## src/rtl/led_status_pkg.sv

```systemverilog
// Purpose : shared types, constants and helpers for the multi-channel LED status block.
// Latency : n/a (package only).
// Backpressure: n/a (package only).
// Contents: ch_state_e channel FSM states, CODE_GAP dark ticks after an error-code burst,
//           clog2() width helper used to size the prescaler and per-channel counters.
package led_status_pkg;

   typedef enum logic [1:0] {
      IDLE = 2'd0,
      PASS = 2'd1,
      FAIL = 2'd2
   } ch_state_e;

   // Dark ticks appended after each burst of error-code pulses.
   localparam int CODE_GAP = 8;

   // ceil(log2(v)), never less than 1, so the result can always size a register.
   function automatic int clog2(input int v);
      int r;
      r = 1;
      for (int i = 1; i < 31; i++) begin
         if ((1 << i) < v) r = i + 1;
      end
      return r;
   endfunction

endpackage

```

## src/rtl/led_status_ch.sv

```systemverilog
// Purpose : one result channel: IDLE/PASS/FAIL FSM, blink phase counter, optional code sequencer.
// Latency : outputs registered; a done pulse is visible on led_o/busy_o one edge later.
// Backpressure: none; done_i is accepted in every state and always re-latches the channel.
// Ports   : clk, rst_n (async, active-low); tick_i shared base tick; done_i/pass_i/code_i result
//           strobe with pass flag and error code; clr_i global clear (done_i wins);
//           led_o LED drive; busy_o high while a result is latched.
// Config  : LED_STATUS_ERRCODE_EN adds code storage and the pulse-code display in FAIL.
module led_status_ch
   import led_status_pkg::*;
#(
   parameter int BLINK_TICKS = 4,
   parameter int CODE_W      = 3
) (
   input  logic              clk,
   input  logic              rst_n,
   input  logic              tick_i,
   input  logic              done_i,
   input  logic              pass_i,
   input  logic [CODE_W-1:0] code_i,
   input  logic              clr_i,
   output logic              led_o,
   output logic              busy_o
);

   localparam int               PH_W    = clog2(BLINK_TICKS);
   localparam logic [PH_W-1:0]  PH_LAST = PH_W'(BLINK_TICKS - 1);

   ch_state_e         state_q, state_d;
   logic              led_q, led_d;
   logic              busy_q, busy_d;
   logic [PH_W-1:0]   phase_q, phase_d;
   logic              use_code;

`ifdef LED_STATUS_ERRCODE_EN
   // Slot index within one code frame: 2*code pulse/dark slots, then CODE_GAP dark slots.
   localparam int POS_W = clog2(2 * ((1 << CODE_W) - 1) + CODE_GAP);

   logic [CODE_W-1:0] code_q, code_d;
   logic [POS_W-1:0]  pos_q, pos_d;
   logic [POS_W-1:0]  pulse_end;
   logic [POS_W-1:0]  seq_last;

   assign use_code  = (code_q != '0);
   assign pulse_end = POS_W'({code_q, 1'b0});
   assign seq_last  = pulse_end + POS_W'(CODE_GAP - 1);
`else
   logic unused_code;
   assign unused_code = ^code_i;
   assign use_code    = 1'b0;
`endif

   always_comb begin
      state_d = state_q;
      led_d   = led_q;
      busy_d  = busy_q;
      phase_d = phase_q;
`ifdef LED_STATUS_ERRCODE_EN
      code_d  = code_q;
      pos_d   = pos_q;
`endif
      if (done_i) begin
         // New result restarts the channel from entry, whatever state it was in.
         busy_d  = 1'b1;
         phase_d = '0;
         if (pass_i) begin
            state_d = PASS;
            led_d   = 1'b1;
         end else begin
            state_d = FAIL;
            led_d   = 1'b0;
         end
`ifdef LED_STATUS_ERRCODE_EN
         code_d = pass_i ? '0 : code_i;
         pos_d  = '0;
`endif
      end else if (clr_i) begin
         state_d = IDLE;
         led_d   = 1'b0;
         busy_d  = 1'b0;
         phase_d = '0;
`ifdef LED_STATUS_ERRCODE_EN
         code_d  = '0;
         pos_d   = '0;
`endif
      end else begin
         case (state_q)
            IDLE: begin
               led_d  = 1'b0;
               busy_d = 1'b0;
            end
            PASS: begin
               led_d  = 1'b1;
               busy_d = 1'b1;
            end
            FAIL: begin
               busy_d = 1'b1;
               if (tick_i) begin
                  if (use_code) begin
`ifdef LED_STATUS_ERRCODE_EN
                     // Even slots below 2*code are lit; everything else is dark.
                     led_d = (pos_q < pulse_end) && !pos_q[0];
                     pos_d = (pos_q == seq_last) ? '0 : pos_q + 1'b1;
`endif
                  end else if (phase_q == PH_LAST) begin
                     phase_d = '0;
                     led_d   = !led_q;
                  end else begin
                     phase_d = phase_q + 1'b1;
                  end
               end
            end
            default: begin
               state_d = IDLE;
               led_d   = 1'b0;
               busy_d  = 1'b0;
            end
         endcase
      end
   end

   always_ff @(posedge clk or negedge rst_n) begin
      if (!rst_n) begin
         state_q <= IDLE;
         led_q   <= 1'b0;
         busy_q  <= 1'b0;
         phase_q <= '0;
      end else begin
         state_q <= state_d;
         led_q   <= led_d;
         busy_q  <= busy_d;
         phase_q <= phase_d;
      end
   end

`ifdef LED_STATUS_ERRCODE_EN
   always_ff @(posedge clk or negedge rst_n) begin
      if (!rst_n) begin
         code_q <= '0;
         pos_q  <= '0;
      end else begin
         code_q <= code_d;
         pos_q  <= pos_d;
      end
   end
`endif

   assign led_o  = led_q;
   assign busy_o = busy_q;

endmodule

```

## src/rtl/led_status_multi.sv

```systemverilog
// Purpose : N_CH independent test-result LED indicators sharing one free-running tick prescaler.
// Latency : done -> led/busy one clk edge; blink/code timing quantised to the shared tick.
// Backpressure: none; every done pulse is accepted immediately.
// Ports   : clk, rst_n (async, active-low); done/pass per-channel result strobe and flag;
//           err_code channel k at [k*CODE_W +: CODE_W]; clr global clear; led, busy registered.
// Config  : LED_STATUS_ERRCODE_EN enables the error-code pulse display in FAIL.
module led_status_multi
   import led_status_pkg::*;
#(
   parameter int N_CH        = 4,
   parameter int TICK        = 6_250_000,
   parameter int BLINK_TICKS = 4,
   parameter int CODE_W      = 3
) (
   input  logic                     clk,
   input  logic                     rst_n,
   input  logic [N_CH-1:0]          done,
   input  logic [N_CH-1:0]          pass,
   input  logic [N_CH*CODE_W-1:0]   err_code,
   input  logic                     clr,
   output logic [N_CH-1:0]          led,
   output logic [N_CH-1:0]          busy
);

   localparam int              CNT_W    = clog2(TICK);
   localparam logic [CNT_W-1:0] CNT_LAST = CNT_W'(TICK - 1);

   logic [CNT_W-1:0] cnt_q, cnt_d;
   logic             tick;

   // Prescaler is never cleared by clr or done, so channel phase is only tick-accurate.
   assign tick  = (cnt_q == CNT_LAST);
   assign cnt_d = tick ? '0 : cnt_q + 1'b1;

   always_ff @(posedge clk or negedge rst_n) begin
      if (!rst_n) cnt_q <= '0;
      else        cnt_q <= cnt_d;
   end

   for (genvar k = 0; k < N_CH; k++) begin : g_ch
      led_status_ch #(
         .BLINK_TICKS(BLINK_TICKS),
         .CODE_W     (CODE_W)
      ) u_ch (
         .clk    (clk),
         .rst_n  (rst_n),
         .tick_i (tick),
         .done_i (done[k]),
         .pass_i (pass[k]),
         .code_i (err_code[k*CODE_W +: CODE_W]),
         .clr_i  (clr),
         .led_o  (led[k]),
         .busy_o (busy[k])
      );
   end

endmodule

```

## config.mk

```make
export PLATFORM = asap7
export DESIGN_NAME = led_status_multi
export DESIGN_NICKNAME = d
export VERILOG_FILES = /design/src/rtl/led_status_pkg.sv /design/src/rtl/led_status_ch.sv /design/src/rtl/led_status_multi.sv
export SDC_FILE = /design/constraint.sdc
export NUM_CORES = 1
export LEC_CHECK = 0
export ABC_AREA = 1
export BUFFER_PORTS_ARGS = -buffer_cell BUFx2_ASAP7_75t_R
export CORE_MARGIN = 1
export CORE_UTILIZATION = 60
export CORNER = BC
export CTS_CLUSTER_DIAMETER = 20
export DETAILED_ROUTE_END_ITERATION = 7
export GPL_ROUTABILITY_DRIVEN = 0
export PLACE_DENSITY_LB_ADDON = 0.12
export SYNTH_ARGS = -nofsm -noshare
export SYNTH_HDL_FRONTEND = slang
export SYNTH_HIERARCHICAL = 1
export SYNTH_MINIMUM_KEEP_SIZE = 0
export SYNTH_SLANG_ARGS = --single-unit
```

## constraint.sdc

```tcl
# times in ps, capacitances in fF
create_clock -name clk -period 300 [get_ports clk]
set_input_delay 0 -clock clk [delete_from_list [all_inputs] [get_ports clk]]
set_output_delay 0 -clock clk [all_outputs]
set_load 2 [all_outputs]
```

## asap7_excerpts/config.mk

```make
# From asap7/config.mk (excerpt)
# The design's config.mk overrides what is set with ?=.
export DONT_USE_CELLS          = *x1p*_ASAP7* *xp*_ASAP7*
export DONT_USE_CELLS          += SDF* ICG*
export MIN_ROUTING_LAYER       ?= M2
export MIN_CLK_ROUTING_LAYER   ?= M4
export MAX_ROUTING_LAYER       ?= M7
```

## asap7_excerpts/tech.lef

```lef
# From asap7/lef/asap7_tech_1x_201209.lef (excerpt)
LAYER M1
  TYPE ROUTING ;
  DIRECTION VERTICAL ;
  PITCH 0.036 ;
  WIDTH 0.018 ;
END M1
LAYER M2
  TYPE ROUTING ;
  DIRECTION HORIZONTAL ;
  WIDTH 0.018 ;
  PITCH 0.045 0.036 ;
END M2
LAYER M3
  TYPE ROUTING ;
  DIRECTION VERTICAL ;
  PITCH 0.036 ;
  WIDTH 0.018 ;
END M3
LAYER M4
  TYPE ROUTING ;
  DIRECTION HORIZONTAL ;
  PITCH 0.048 ;
  WIDTH 0.024 ;
END M4
LAYER M5
  TYPE ROUTING ;
  DIRECTION VERTICAL ;
  PITCH 0.048 ;
  WIDTH 0.024 ;
END M5
LAYER M6
  TYPE ROUTING ;
  DIRECTION HORIZONTAL ;
  PITCH 0.064 ;
  WIDTH 0.032 ;
END M6
LAYER M7
  TYPE ROUTING ;
  DIRECTION VERTICAL ;
  PITCH 0.064 ;
  WIDTH 0.032 ;
  TYPE ROUTING ;
  DIRECTION VERTICAL ;
END M7
# From asap7/lef/asap7sc7p5t_28_R_1x_220121a.lef (excerpt)
SITE asap7sc7p5t
  CLASS CORE ;
  SIZE 0.054 BY 0.270 ;
END asap7sc7p5t
```

## asap7_excerpts/setRC.tcl

```tcl
# From asap7/setRC.tcl (excerpt)
# kohm/um and fF/um, for estimates until the routed wires are extracted.
set_layer_rc -layer M2 -resistance 4.62311E-02 -capacitance 1.84542E-01
set_layer_rc -layer M3 -resistance 3.63251E-02 -capacitance 1.53955E-01
set_layer_rc -layer M4 -resistance 2.03083E-02 -capacitance 1.89434E-01
set_layer_rc -layer M5 -resistance 1.93005E-02 -capacitance 1.71593E-01
set_layer_rc -layer M6 -resistance 1.18619E-02 -capacitance 1.76146E-01
set_layer_rc -layer M7 -resistance 1.25311E-02 -capacitance 1.47030E-01
set_wire_rc -signal -resistance 3.23151E-02 -capacitance 1.73323E-01
set_wire_rc -clock -resistance 5.13971E-02 -capacitance 1.44549E-01
```

## asap7_excerpts/cells.lib

```liberty
/* An excerpt, not the whole library; the values are those that the flow read. It holds, for a
   selection of cell families, the type with the most total area after synthesis of run 1. It also
   covers part of the worst setup path after synthesis of run 1. Delay tables are given for some
   arcs of that path, cut to the rows and columns near its slews and loads. Of an arc's conditions,
   only those that set its delay on the path are kept. Units and nominal conditions, the same in
   each file, are given once. Other cells, attributes and tables are omitted. */
/* asap7/lib/NLDM/asap7sc7p5t_AO_RVT_FF_nldm_211120.lib.gz */
library (asap7sc7p5t_AO_RVT_FF_nldm_211120) {
  delay_model : table_lookup;
  capacitive_load_unit (1,ff);
  leakage_power_unit : "1pW";
  time_unit : "1ps";
  voltage_unit : "1V";
  nom_temperature : 0;
  nom_voltage : 0.77;
  operating_conditions (PVT_0P77V_0C) {
    process : 1;
    temperature : 0;
    voltage : 0.77;
  }
  lu_table_template (delay_template_7x7_x1) {
    variable_1 : input_net_transition;
    variable_2 : total_output_net_capacitance;
  }
  cell (AOI21x1_ASAP7_75t_R) {
    area : 0.11664;
    pin (Y) {
      direction : output;
      function : "(!A1 * !B) + (!A2 * !B)";
      max_capacitance : 23.04;
      timing () {
        related_pin : "B";
        timing_sense : negative_unate;
        timing_type : combinational;
        when : "(A1 * !A2)";
        cell_rise (delay_template_7x7_x1) {
          index_1 ("5, 10, 20");
          index_2 ("0.36, 0.72, 1.44");
          values ( \
            "6.58224, 7.57425, 9.47029", \
            "8.05003, 9.04459, 10.9626", \
            "10.1169, 11.4443, 13.8547" \
          );
        }
      }
    }
    pin (A1) {
      direction : input;
      capacitance : 1.23979;
    }
    pin (A2) {
      direction : input;
      capacitance : 1.08977;
    }
    pin (B) {
      direction : input;
      capacitance : 1.24162;
    }
  }
}
/* asap7/lib/NLDM/asap7sc7p5t_INVBUF_RVT_FF_nldm_220122.lib.gz */
library (asap7sc7p5t_INVBUF_RVT_FF_nldm_211120) {
  lu_table_template (delay_template_7x7_x1) {
    variable_1 : input_net_transition;
    variable_2 : total_output_net_capacitance;
  }
  cell (INVx1_ASAP7_75t_R) {
    area : 0.04374;
    pin (Y) {
      direction : output;
      function : "!A";
      max_capacitance : 46.08;
      timing () {
        related_pin : "A";
        timing_sense : negative_unate;
        timing_type : combinational;
        cell_fall (delay_template_7x7_x1) {
          index_1 ("10, 20, 40");
          index_2 ("5.76, 11.52");
          values ( \
            "17.9746, 31.2557", \
            "21.2492, 34.4354", \
            "27.2499, 40.9069" \
          );
        }
      }
    }
    pin (A) {
      direction : input;
      capacitance : 0.683716;
    }
  }
}
/* asap7/lib/NLDM/asap7sc7p5t_OA_RVT_FF_nldm_211120.lib.gz */
library (asap7sc7p5t_OA_RVT_FF_nldm_211120) {
  lu_table_template (delay_template_7x7_x1) {
    variable_1 : input_net_transition;
    variable_2 : total_output_net_capacitance;
  }
  cell (OAI21x1_ASAP7_75t_R) {
    area : 0.11664;
    pin (Y) {
      direction : output;
      function : "(!A1 * !A2) + (!B)";
      max_capacitance : 46.08;
      timing () {
        related_pin : "A2";
        timing_sense : negative_unate;
        timing_type : combinational;
        cell_fall (delay_template_7x7_x1) {
          index_1 ("10, 20, 40, 80");
          index_2 ("0.72, 1.44");
          values ( \
            "7.03989, 8.62288", \
            "8.36556, 10.1542", \
            "10.1684, 12.3779", \
            "12.2802, 15.118" \
          );
        }
      }
    }
    pin (A1) {
      direction : input;
      capacitance : 1.23921;
    }
    pin (A2) {
      direction : input;
      capacitance : 1.07892;
    }
    pin (B) {
      direction : input;
      capacitance : 1.37889;
    }
  }
}
/* asap7/lib/NLDM/asap7sc7p5t_SIMPLE_RVT_FF_nldm_211120.lib.gz */
library (asap7sc7p5t_SIMPLE_RVT_FF_nldm_250407) {
  lu_table_template (delay_template_7x7) {
    variable_1 : input_net_transition;
    variable_2 : total_output_net_capacitance;
  }
  cell (NAND3x1_ASAP7_75t_R) {
    area : 0.16038;
    cell_leakage_power : 109.163;
    leakage_power () {
      value : 109.163;
    }
    pin (Y) {
      direction : output;
      function : "(!A) + (!B) + (!C)";
      max_capacitance : 46.08;
      timing () {
        related_pin : "B";
        timing_sense : negative_unate;
        timing_type : combinational;
        cell_rise (delay_template_7x7) {
          index_1 ("40, 80");
          index_2 ("2.88, 5.76, 11.52");
          values ( \
            "26.4983, 34.9429, 50.3349", \
            "35.8244, 46.7316, 64.3232" \
          );
        }
      }
      timing () {
        related_pin : "C";
        timing_sense : negative_unate;
        timing_type : combinational;
        cell_rise (delay_template_7x7) {
          index_1 ("5, 10, 20");
          index_2 ("0.72, 1.44, 2.88");
          values ( \
            "10.8829, 12.9302, 16.903", \
            "12.5021, 14.5585, 18.5541", \
            "15.8824, 17.9823, 21.9882" \
          );
        }
      }
    }
    pin (A) {
      direction : input;
      capacitance : 1.42068;
    }
    pin (B) {
      direction : input;
      capacitance : 1.38196;
    }
    pin (C) {
      direction : input;
      capacitance : 1.33341;
    }
  }
  cell (NOR2x1_ASAP7_75t_R) {
    area : 0.08748;
    cell_leakage_power : 45.8729;
    leakage_power () {
      value : 45.8729;
    }
    pin (Y) {
      direction : output;
      function : "(!A * !B)";
      max_capacitance : 46.08;
    }
    pin (A) {
      direction : input;
      capacitance : 1.08944;
    }
    pin (B) {
      direction : input;
      capacitance : 1.10419;
    }
  }
  cell (NOR2x2_ASAP7_75t_R) {
    area : 0.1458;
    pin (Y) {
      direction : output;
      function : "(!A * !B)";
      max_capacitance : 92.16;
      timing () {
        related_pin : "B";
        timing_sense : negative_unate;
        timing_type : combinational;
        cell_fall (delay_template_7x7) {
          index_1 ("20, 40");
          index_2 ("2.88, 5.76");
          values ( \
            "11.553, 15.7468", \
            "14.6501, 20.1329" \
          );
        }
      }
    }
    pin (A) {
      direction : input;
      capacitance : 2.10831;
    }
    pin (B) {
      direction : input;
      capacitance : 2.22658;
    }
  }
}
/* asap7/lib/NLDM/asap7sc7p5t_SEQ_RVT_FF_nldm_220123.lib */
library (asap7sc7p5t_SEQ_RVT_FF_nldm_220123) {
  lu_table_template (delay_template_7x7) {
    variable_1 : input_net_transition;
    variable_2 : total_output_net_capacitance;
  }
  cell (DFFASRHQNx1_ASAP7_75t_R) {
    area : 0.37908;
    leakage_power () {
      value : 190.671;
    }
    pin (QN) {
      direction : output;
      function : "IQN";
      max_capacitance : 46.08;
      timing () {
        related_pin : "CLK";
        timing_sense : non_unate;
        timing_type : rising_edge;
        cell_rise (delay_template_7x7) {
          index_1 ("5, 10");
          index_2 ("2.88, 5.76");
          values ( \
            "46.3054, 55.9834", \
            "47.8334, 57.5094" \
          );
        }
      }
    }
    pin (CLK) {
      direction : input;
      capacitance : 0.503152;
    }
    pin (D) {
      direction : input;
      capacitance : 0.623429;
    }
    pin (RESETN) {
      direction : input;
      capacitance : 0.802909;
    }
    pin (SETN) {
      direction : input;
      capacitance : 1.16446;
    }
    ff (IQN,IQNN) {
      clear : "!SETN";
      clocked_on : "CLK";
      next_state : "!D";
      preset : "!RESETN";
    }
  }
}
```

### Word level (Yosys, flattened, before mapping)

Cells that the tools add are included.
W data, S select, Z words.

* add/subtract/negate cells: 5
* equality and inequality tests: 25
* reductions and logical operators: 32
* muxes and demuxes: 73

Operator list (number)
* $mux W2: 36
* $mux W1: 32
* $reduce_bool A3 Y1: 8
* $add A23 B1 Y23 const B: 1
* $eq A23 B23 Y1 const B: 1
* $mux W23: 1
* $eq A2 B2 Y1 const B: 8
* $ne A4 B3 Y1 const B: 4
* $ne A4 B4 Y1 const B: 4
* $reduce_and A2 Y1: 8
* $ne A3 B1 Y1 const B: 4
* $reduce_or A3 Y1: 4
* $add A2 B1 Y2 const B: 4
* $eq A2 B1 Y1 const B: 4
* $logic_not A2 Y1: 4
* $pmux W1 S2: 4
* $reduce_or A2 Y1: 4
* $logic_not A1 Y1: 4

* register bits after elaboration: 47
* input bits: 23
* output and inout port bits: 8

### Depth between registers and ports, before layout

Gate-level depths: netlist of run 1.

* word-level depth: 6
* gate-level depth with buffers: 9

### Hierarchy

Netlist of run 1, hierarchy kept.

By module, submodules not included
* led_status_ch: times used 4, area each 5.774 um^2, seq. area each 2.274 um^2, cells an instance 40
* led_status_multi: times used 1, area each 22.686 um^2, seq. area each 8.719 um^2, cells an instance 159

### Worst setup path after synthesis of run 1

OpenSTA, ideal clock, no wires.

* kind: register to register
* from: reg cnt_q[0]
* to: reg g_ch[0].u_ch.phase_q[0]
* library setup time: 15.2 ps
* data arrival time: 209.1 ps
* data required time: 284.8 ps
* path slack: 75.7 ps
* stages on the path, launching flop included: 9
* period minus slack after synthesis: 224.3 ps
* path through: DFFASRHQNx1 NOR2x2 NAND2x2 NOR2x1 NAND3x1 INVx1 NAND3x1 OAI21x1 AOI21x1

* cells in the longest elaborated chain, start to end: 3

RTL lines
* start: declaration: line led_status_multi.sv:28 `logic [CNT_W-1:0] cnt_q, cnt_d;`
* start signal: assignment: line led_status_multi.sv:37 `else cnt_q <= cnt_d;`
* $eq A23 B23 Y1: line led_status_multi.sv:32 `assign tick = (cnt_q == CNT_LAST);`
* via tick: line led_status_multi.sv:29 `logic tick;`
* $reduce_bool A3 Y1 (no line)
* $reduce_and A2 Y1 (no line)
* end signal: assignment: line led_status_ch.sv:131 `phase_q <= phase_d;`
* end: declaration: line led_status_ch.sv:31 `logic [PH_W-1:0] phase_q, phase_d;`

The timed path passes the listed nets, and every way through them passes these cells.
A chain may end at the register's enable or synchronous reset.

### Worst setup path in the final report of run 1

* from: reg cnt_q[0]
* to: reg g_ch[1].u_ch.phase_q[0]

* cells in the longest elaborated chain, start to end: 3

RTL lines (line)
* $eq A23 B23 Y1: led_status_multi.sv:32
* via tick: led_status_multi.sv:29
* $reduce_bool A3 Y1 (no line)
* $reduce_and A2 Y1 (no line)
* end signal: assignment: led_status_ch.sv:131
* end: declaration: led_status_ch.sv:31

The timed path passes the listed nets, and every way through them passes these cells.

### Use of the excerpt's cells after synthesis of run 1

Cells by type
* DFFASRHQNx1: number 47, area of all instances 17.817 um^2
* NOR2x1: number 54, area of all instances 4.724 um^2
* NAND3x1: number 21, area of all instances 3.368 um^2
* OAI21x1: number 15, area of all instances 1.750 um^2
* AOI21x1: number 13, area of all instances 1.516 um^2
* INVx1: number 31, area of all instances 1.356 um^2
* NOR2x2: number 9, area of all instances 1.312 um^2
* other types (19): number 129, area of all instances 13.938 um^2
* all cells: number 319, area of all instances 45.781 um^2

### Slew, load and delay along the worst setup path after synthesis of run 1

OpenSTA, ideal clock, no wires.

* kind: register to register
* clock arrival at the launching flip-flop: 0.0 ps

Arcs
* DFFASRHQNx1: arc CLK -> QN, transitions rise -> rise, slew at the input 0.0 ps, fanout 3, load capacitance 3.93 fF, cell delay 48.3 ps, output arrival 48.3 ps
* NOR2x2: arc B -> Y, transitions rise -> fall, slew at the input 33.4 ps, fanout 3, load capacitance 4.11 fF, cell delay 15.8 ps, output arrival 64.1 ps
* NAND2x2: arc A -> Y, transitions fall -> rise, slew at the input 18.9 ps, fanout 7, load capacitance 10.10 fF, cell delay 24.2 ps, output arrival 88.3 ps
* NOR2x1: arc A -> Y, transitions rise -> fall, slew at the input 36.5 ps, fanout 1, load capacitance 1.28 fF, cell delay 15.6 ps, output arrival 103.9 ps
* NAND3x1: arc C -> Y, transitions fall -> rise, slew at the input 17.1 ps, fanout 3, load capacitance 2.33 fF, cell delay 19.5 ps, output arrival 123.4 ps
* INVx1: arc A -> Y, transitions rise -> fall, slew at the input 25.0 ps, fanout 8, load capacitance 9.53 fF, cell delay 31.5 ps, output arrival 154.8 ps
* NAND3x1: arc B -> Y, transitions fall -> rise, slew at the input 49.5 ps, fanout 4, load capacitance 4.15 fF, cell delay 32.7 ps, output arrival 187.5 ps
* OAI21x1: arc A2 -> Y, transitions rise -> fall, slew at the input 39.3 ps, fanout 1, load capacitance 1.24 fF, cell delay 11.7 ps, output arrival 199.2 ps
* AOI21x1: arc B -> Y, transitions fall -> rise, slew at the input 14.7 ps, fanout 1, load capacitance 0.62 fF, cell delay 9.9 ps, output arrival 209.1 ps

* data arrival time: 209.1 ps
* data required time: 284.8 ps
* path slack: 75.7 ps

==> results of run 1 <==
==> layer usage <==
metal  GRT usage, %  part of all wire, %
M7                0                    0
M3             17.8                   56
M6                0                    0
M5             1.79                  2.1
M2             16.6                   37
M4             1.97                  5.1
==> final cells by class <==
class                      instances  area [um2]
tap                               64        1.87
inverter                          45        2.29
clock inverter                     1      0.0875
tie                               47        2.06
sequential                        47        17.8
fill                             404        21.3
timing repair buffer              52        3.79
multi-input combinational        219        25.2
clock buffer                       7       0.714
==> worst max-delay path: cells and delay by family, from the launching register on <==
kind,cells,cell delay [ps]
buffers and inverters,1,35
flip-flops,1,58
AO/OA/AOI/OAI,2,23
AND/OR/NAND/NOR,5,120
==> cells in the mapped netlist, drive strengths merged <==
cell type,count,area (um2)
NOR3,3,0.612
OA21,2,0.204
XNOR2,5,0.802
NAND3,21,3.37
XOR2,18,2.93
OR2,3,0.262
INV,45,2.29
AND4,1,0.102
NAND2,43,4.46
DFFASRHQN,47,17.8
AOI21,13,1.52
AO21,10,0.875
OAI21,15,1.75
TIEHI,5,0.219
NOR2,63,6.04
BUF,3,0.262
AO32,4,0.467
AND2,18,1.81
==> power groups by stage <==
stage                     combinational (mW)  sequential [mW]  clock, mW
after floorplan                       0.0439            0.168          0
after global placement                0.0608            0.169          0
after detailed placement              0.0613            0.169          0
after CTS                             0.0719            0.164      0.135
after global routing                  0.0763            0.165      0.140
final                                 0.0726            0.164      0.132
==> per-stage QoR <==
step	utilization [%]	hold WS (ps)	setup slack, ps	instance area (um2)
6_report	71.6	3.02	42.8	53.8
3_5_place_dp	67.3	16.4	51.1	50.5
3_3_place_gp	67.3	16.4	54.7	50.5
4_1_cts	71.6	1.84	44.3	53.8
2_1_floorplan	-	-16.9	75.7	47.6
5_1_grt	71.6	3.62	31.6	53.8
==> logic make-up after synthesis <==
group	Yosys count	share of synthesized area (%)
simple gates	152	36.4
flops	47	38.9
buf+inv	48	5.57
xor+xnor	23	8.15
compound gates	44	10.5
other cells	5	0.478
==> path summary, 6_finish.rpt <==
| kind | endpoint | depth (start not counted) |
|---|---|---|
| setup / recovery | g_ch[1].u_ch/phase_q[0]$_DFFE_PN0P_ | 8 |
| hold / removal | g_ch[3].u_ch/busy_o$_DFF_PN0_ | 4 |
| setup reg to reg | g_ch[1].u_ch/phase_q[0]$_DFFE_PN0P_ | 8 |
| hold reg to reg | cnt_q[0]$_DFF_PN0_ | 0 |
| max in group asynchronous | g_ch[1].u_ch/state_q[1]$_DFFE_PN0P_ | 5 |
| min in group asynchronous | cnt_q[17]$_DFF_PN0_ | 4 |
==> registers in the layout (all words and copies together) (netlist names) <==
name               flops
cnt_q                 23
g_ch.u_ch/phase_q      8
g_ch.u_ch/state_q      8
g_ch.u_ch/busy_o       4
g_ch.u_ch/led_o        4
==> impl_metrics.ini, run 1 <==
[timing]
fin_crit_sh_pct = 85.7
slew_headroom_pct = 68.9
min_period_ps = 257
final.setup.tns_ps = 0
worstMarginPinSlew_ps = 99.4
max_clock_freq_mhz = 3890
fin_skew_ps = 4.76
maxSlewViolCount = 0
hold_viol = 0
setup_viol = 0
rsz0062_at_grt = false

[global_routing]
track_usage_pct = 7.87
overflow = 0
grt_max_degree = 30
grt_pass1_wl_mm = 1.17
grt_pass1_vias = 2769

[pwr]
clkPwrFrac_pct = 35.8
pwr-share-seq_pct = 44.5
vdd.ir_drop.worst_mv = 2.26
power_frac_comb_pct = 19.7
internal_power_uw = 243
p_sw_uw = 127
total_power_uw = 369
cellLeakagePower_nw = 25.9
p_per_area_mw_per_mm2 = 6860
swShare_pct = 34.3

[worst_setup_path]
crit_top_cell = NAND3x1
max_stage_delay_ps = 58
crit_chain = NOR2x2, NAND2x2, NOR2x1, NAND3x1, INVx1, NAND3x1, OAI21x1, AOI21x1
worstPathMaxFanout = 8
timing.rr.start = cnt_q[0]$_DFF_PN0_
cp-end-kind = flop
reg2reg_slack_ps = 43
crit_arrival_ps = 284
worstSetupStartpoint = cnt_q[0]$_DFF_PN0_
cp.required_ps = 327
worst_path_max_delay_cell = DFFASRHQNx1
setup.worst_path.class = flop to flop
start_kind = flop

[drt]
dr_wl_m4_um = 34
via_count = 2799
postRouteWirelength_um = 671
wl_per_cell_um = 1.39
drt_iter0_drc = 49
viasPerCell = 5.81
detail-route-antenna-nets = 0
route.detailed.drc = 0
wl_m2_um = 249
first_pass_iters = 3
wl_m3_um = 373

[synthesis]
synthCells = 319
yosysWarnings = 36
ys_ff_latch = 47
yosysSeqAreaShare_pct = 38.9
syn_area_per_cell_um2 = 0.144
ys_types = 26
syn-cell-area_um2 = 45.8

[cells_and_area]
finalNetCount = 440
layout_common_cells = BUFx2, NOR2x1, DFFASRHQNx1, TIEHIx1
syn2layout_area_growth_pct = 17.5
final_common_cell = BUFx2
num_antenna_cells = 0
drive_gt1_share_pct = 33.3
fin_cells = 482

[cts]
path_clk_slew_ps = 33
cts.sinks = 47
cts_resized = 0
cts_buffer_depth = 2
ctsHoldBuffers = 34
htreeDepth = 2
cts_setup_buffers = 0
root_buffer = BUFx2
cts_buffers = 5
clk_latency_ps = 42
cts_tree = built

[floorplan]
row_count = 32
ios = 31
core_um2 = 75.1
start_util_pct = 60.9
die_w_um = 10.7
die_h_um = 10.7
dieArea_um2 = 115

[place]
port_buffers = 18
dp.final_hpwl_um = 482
dp.cells = 440

[job]
maxCapViolations = 0

[run_status]
status = finished, final reports clean

[worst_hold_path]
min_from = clr
hold_path.class = input pin to flop
(Power assumes the default switching activity.)
==> run 2, diff against run 1 <==
--- a/config.mk
+++ b/config.mk
@@ -8,7 +8,7 @@
 export ABC_AREA = 1
 export BUFFER_PORTS_ARGS = -buffer_cell BUFx2_ASAP7_75t_R
 export CORE_MARGIN = 1
-export CORE_UTILIZATION = 60
+export CORE_UTILIZATION = 55
 export CORNER = BC
 export CTS_CLUSTER_DIAMETER = 20
 export DETAILED_ROUTE_END_ITERATION = 7
==> constraint.sdc (replaced) <==
# times in ps, capacitances in fF
create_clock -name clk -period 252 [get_ports clk]
set_input_delay 0 -clock clk [delete_from_list [all_inputs] [get_ports clk]]
set_output_delay 0 -clock clk [all_outputs]
set_load 2 [all_outputs]
==> run 2 against run 1 <==
The flow now finishes with violations (hold timing). Worst hold slack lost 4.2 ps. Final area up 0.98%. Power rose by 19%. Register-to-register slack got worse by 16 ps. Sequential share of layout area decreased by 0.32 points. Largest cell class unchanged. Global-route usage down 0.62 points. Critical path depth did not move.
==> impl_metrics.ini, run 2 (synthesis results as in run 1) <==
[run_status]
status = finished with violations
violations = hold timing

[worst_setup_path]
setup.worst_path.class = flop to flop
start_kind = flop
crit_arrival_ps = 253
worstPathMaxFanout = 8
cp.required_ps = 280
cp-end-kind = flop

[pwr]
cellLeakagePower_nw = 26.8
vdd.ir_drop.worst_mv = 3.28
power_frac_comb_pct = 19.5
pwr-share-seq_pct = 44.5
p_per_area_mw_per_mm2 = 8090
total_power_uw = 440
internal_power_uw = 288
swShare_pct = 34.4
clkPwrFrac_pct = 36.0
p_sw_uw = 151

[cells_and_area]
num_antenna_cells = 0
syn2layout_area_growth_pct = 18.7
final_common_cell = BUFx2
nFillCells = 430
biggestRegsByFlops = cnt_q (23), g_ch.u_ch/phase_q (8), g_ch.u_ch/state_q (8)
largest_register = cnt_q
drive_gt1_share_pct = 34.3
finalNetCount = 445
largest_reg_flops = 23
layout_common_cells = BUFx2, NOR2x1, DFFASRHQNx1, TIEHIx1, NAND2x1

[place]
port_buffers = 18
dp.final_hpwl_um = 507

[floorplan]
ios = 31
die_w_um = 11.1
row_count = 33
dieArea_um2 = 124
die_h_um = 11.1
start_util_pct = 56.6
core_um2 = 80.8

[drt]
detail-route-antenna-nets = 0
route.detailed.drc = 0
viasPerCell = 5.81
postRouteWirelength_um = 673
wl_per_cell_um = 1.38
via_count = 2843
drt_iter0_drc = 31
first_pass_iters = 2

[cts]
cts_buffers = 5
cts.sinks = 47
cts_tree = built
clk_latency_ps = 42
path_clk_slew_ps = 31
root_buffer = BUFx2
htreeDepth = 2
cts_buffer_depth = 2
cts_setup_buffers = 0

[timing]
slew_headroom_pct = 57.9
setup_viol = 0
fin_skew_ps = 4.13
max_clock_freq_mhz = 4450
final.setup.tns_ps = 0
min_period_ps = 225
maxSlewViolCount = 0
worstMarginPinSlew_ps = 135
hold_ws_ps = -1.21
rsz0062_at_grt = false
fin_crit_sh_pct = 89.3
hold_viol = 3

[job]
maxCapViolations = 0

[global_routing]
grt_pass1_wl_mm = 1.18
grt_max_degree = 38
overflow = 0
grt_pass1_vias = 2782
track_usage_pct = 7.25

[worst_hold_path]
hold_path.class = input pin to async pin
run 2: cell count changes in the layout (fill, tap and decap cells not counted), sizes merged:
cell / previous run / this run
BUF: 59 / 64
run 2: metrics by stage:
step	cells	utilization, %	hold slack [ps]	setup slack (ps)	area, um2
2_1_floorplan	361	-	-16.9	27.7	47.6
3_3_place_gp	448	63.2	16.4	16.3	51.1
3_5_place_dp	448	63.2	16.4	12.5	51.1
4_1_cts	489	67.2	0.343	7.78	54.3
5_1_grt	489	67.2	0.669	20.1	54.3
6_report	489	67.2	-1.21	27.0	54.3
run 2: power groups by stage:
stage	Clock [mW]	Combinational [mW]	Sequential, mW
floorplan	0	0.0523	0.201
global placement	0	0.0725	0.201
detailed placement	0	0.0732	0.201
CTS	0.161	0.0856	0.196
global route	0.169	0.0901	0.196
finish	0.158	0.0856	0.196
run 2: timing repair:
action,in CTS,in global routing
hold buffers,33,0
gates resized for setup,0,1
setup endpoints to repair,0,1
endpoints found under the hold margin,71,0
run 2: final timing paths:
check / start / slack, ps / to / cells after the start
max: cnt_q[9]$_DFF_PN0_ / 27 / g_ch[2].u_ch/phase_q[0]$_DFFE_PN0P_ / 8
min: rst_n / -1 / g_ch[2].u_ch/phase_q[1]$_DFFE_PN0P_ / 3
max reg2reg: cnt_q[9]$_DFF_PN0_ / 27 / g_ch[2].u_ch/phase_q[0]$_DFFE_PN0P_ / 8
min reg2reg: cnt_q[0]$_DFF_PN0_ / 39 / cnt_q[0]$_DFF_PN0_ / 0
max in group asynchronous: rst_n / 197 / g_ch[2].u_ch/led_o$_DFFE_PN0P_ / 4
min in group clk: clr / 2 / g_ch[1].u_ch/busy_o$_DFF_PN0_ / 4
run 2: final cells by class:
cell class              instances  area (um2)  share of cell area (%)
multi-input cells             219        25.2                    46.4
inverters                      45        2.30                    4.24
flip-flops and latches         47        17.8                    32.8
clock buffers                   7       0.714                    1.31
well taps                      66        1.92                    3.54
tie cells                      47        2.06                    3.78
clock inverters                 1      0.0875                   0.161
repair buffers                 57        4.24                    7.81
run 2: routing by layer:
metal | vias up | track usage, % | wire [um]
M1 | 1134 | - | -
M2 | 1618 | 15.2 | 263
M3 | 70 | 16.0 | 364
M4 | 21 | 1.80 | 27
M5 | 0 | 2.00 | 18
M6 | 0 | 0 | 0
M7 | - | 0 | 0
run 2: critical path, cell delays in order, from the launching register on:
cell and delay, ps:
DFFASRHQNx1 58, NOR2x1 21, AND2x2 22, AND2x2 16, NAND3x1 16, INVx2 23, NAND3x1 30, OAI21x1 12
AOI21x1 10
==> run 3, diff against run 2 <==
--- a/config.mk
+++ b/config.mk
@@ -13,6 +13,7 @@
 export CTS_CLUSTER_DIAMETER = 20
 export DETAILED_ROUTE_END_ITERATION = 7
 export GPL_ROUTABILITY_DRIVEN = 0
+export GPL_TIMING_DRIVEN = 0
 export PLACE_DENSITY_LB_ADDON = 0.12
 export SYNTH_ARGS = -nofsm -noshare
 export SYNTH_HDL_FRONTEND = slang
==> run 3 against run 2 <==
The flow now finishes without violations. Combinational power increased by 1%. First-iteration DRC count increased by 61%. Worst hold slack improved by 2.8 ps. Largest cell class unchanged. Highest routed layer unchanged.
==> impl_metrics.ini, run 3 (synthesis results as in run 1) <==
[global_routing]
overflow = 0
grt_max_degree = 30
grt_pass1_wl_mm = 1.16
track_usage_pct = 7.13
grt_pass1_vias = 2724

[drt]
detail-route-antenna-nets = 0
wl_per_cell_um = 1.36
drt_iter0_drc = 50
first_pass_iters = 3
postRouteWirelength_um = 662
viasPerCell = 5.65
via_count = 2756
route.detailed.drc = 0

[cells_and_area]
drive_gt1_share_pct = 34.1
final_common_cell = BUFx2
syn2layout_area_growth_pct = 18.0
final_cell_area_um2 = 54.0
largest_register = cnt_q
finalNetCount = 444
layout_common_cells = BUFx2, NOR2x1, DFFASRHQNx1, TIEHIx1, NAND2x1
largest_reg_flops = 23
biggestRegsByFlops = cnt_q (23), g_ch.u_ch/phase_q (8), g_ch.u_ch/state_q (8)
num_antenna_cells = 0
fin_cells = 488

[timing]
hold_viol = 0
min_period_ps = 237
rsz0062_at_grt = false
setup_viol = 0
fin_crit_sh_pct = 94.0
maxSlewViolCount = 0
fin_ws_ps = 15.2
slew_headroom_pct = 66.4
worstMarginPinSlew_ps = 107
max_clock_freq_mhz = 4220
fin_skew_ps = 5.81
final.setup.tns_ps = 0

[worst_hold_path]
whs_path_depth = 4
hold_path.class = input pin to flop
min_to = g_ch[3].u_ch/busy_o$_DFF_PN0_
min_from = clr

[worst_setup_path]
cp.required_ps = 280
worstRegToRegCells = 8
worstPathMaxFanout = 8
worst_path_max_delay_cell = DFFASRHQNx1
max_stage_delay_ps = 57
reg2reg_slack_ps = 15
start_kind = flop
crit_arrival_ps = 265
crit_top_cell = NAND3x1
timing.rr.start = cnt_q[0]$_DFF_PN0_
cp-end-kind = flop
r2r_end = g_ch[3].u_ch/phase_q[0]$_DFFE_PN0P_
crit_chain = NOR2x2, NAND2x2, NOR2x1, NAND3x1, INVx2, NAND3x1, OAI21x1, AOI21x1
setup.worst_path.class = flop to flop

[floorplan]
die_w_um = 11.1
row_count = 33
core_um2 = 80.8
dieArea_um2 = 124
start_util_pct = 56.6
ios = 31
die_h_um = 11.1

[pwr]
cellLeakagePower_nw = 26.2
p_per_area_mw_per_mm2 = 7660
vdd.ir_drop.worst_mv = 2.41

[cts]
root_buffer = BUFx2
cts.sinks = 47
path_clk_slew_ps = 32
cts_buffer_depth = 2
htreeDepth = 2
clk_latency_ps = 43
cts_setup_buffers = 0
cts_tree = built
cts_buffers = 5

[place]
place_area_um2 = 50.9
place_ws_ps = 2.34
dp.cells = 445
dp.final_hpwl_um = 494
port_buffers = 18

[job]
maxCapViolations = 0

[run_status]
status = finished, final reports clean
-- run 3: changes by cell type in the layout (fill, tap and decap cells not counted), sizes merged --
cell,before,now
INV,46,48
BUF,64,61
-- run 3: worst max-delay path: cells and delay by family (launching register included) --
family	cells	cell delay, ps
AO/OA/AOI/OAI	2	23
flip-flops	1	57
AND/OR/NAND/NOR	5	113
buffers and inverters	1	23
-- run 3: timing repair --
action | 4_1_cts | 5_1_grt
endpoints found under the setup margin | 4 | 0
gates resized for setup | 1 | 0
hold buffers | 35 | 0
endpoints found under the hold margin | 71 | 0
-- run 3: how the worst max path moves through the flow --
stage | start | end
6_report | cnt_q[0]$_DFF_PN0_ | g_ch[3].u_ch/phase_q[0]$_DFFE_PN0P_
3_5_place_dp | cnt_q[0]$_DFF_PN0_ | g_ch[2].u_ch/phase_q[0]$_DFFE_PN0P_
3_3_place_gp | cnt_q[0]$_DFF_PN0_ | g_ch[3].u_ch/phase_q[0]$_DFFE_PN0P_
4_1_cts | cnt_q[0]$_DFF_PN0_ | g_ch[2].u_ch/phase_q[0]$_DFFE_PN0P_
5_1_grt | cnt_q[0]$_DFF_PN0_ | g_ch[3].u_ch/phase_q[0]$_DFFE_PN0P_
2_1_floorplan | cnt_q[0]$_DFF_PN0_ | g_ch[0].u_ch/phase_q[0]$_DFFE_PN0P_
-- run 3: cell type report --
type                    instances  area [um2]
fillers                       439        26.8
multi-input cells             219        25.2
flip-flops and latches         47        17.8
repair buffers                 53        3.86
inverters                      45        2.30
tie cells                      47        2.06
well taps                      66        1.92
clock buffers                   5       0.365
plain buffers                   3       0.262
clock inverters                 3       0.233
-- run 3: metal layers --
| metal | up-vias | GRT usage, % | routed length, um |
|---|---|---|---|
| M4 | 17 | 1.63 | 35 |
| M7 | - | 0 | 0 |
| M5 | 0 | 1.76 | 16 |
| M2 | 1516 | 15.0 | 249 |
| M3 | 91 | 16.0 | 360 |
| M6 | 0 | 0 | 0 |
| M1 | 1132 | - | - |
-- run 3: per-stage QoR --
stage / total power [mW] / utilization [%] / hold WS (ps)
2_1_floorplan: 0.253 / - / -16.9
4_1_cts: 0.416 / 66.8 / 0.415
3_5_place_dp: 0.275 / 62.9 / 16.5
6_report: 0.414 / 66.8 / 1.62
3_3_place_gp: 0.274 / 62.9 / 16.4
5_1_grt: 0.428 / 66.8 / 0.284
-- run 3: power breakdown --
group,switching [mW],internal (mW)
Clock,0.0968,0.0348
Sequential,0.00892,0.187
Combinational,0.0499,0.0366
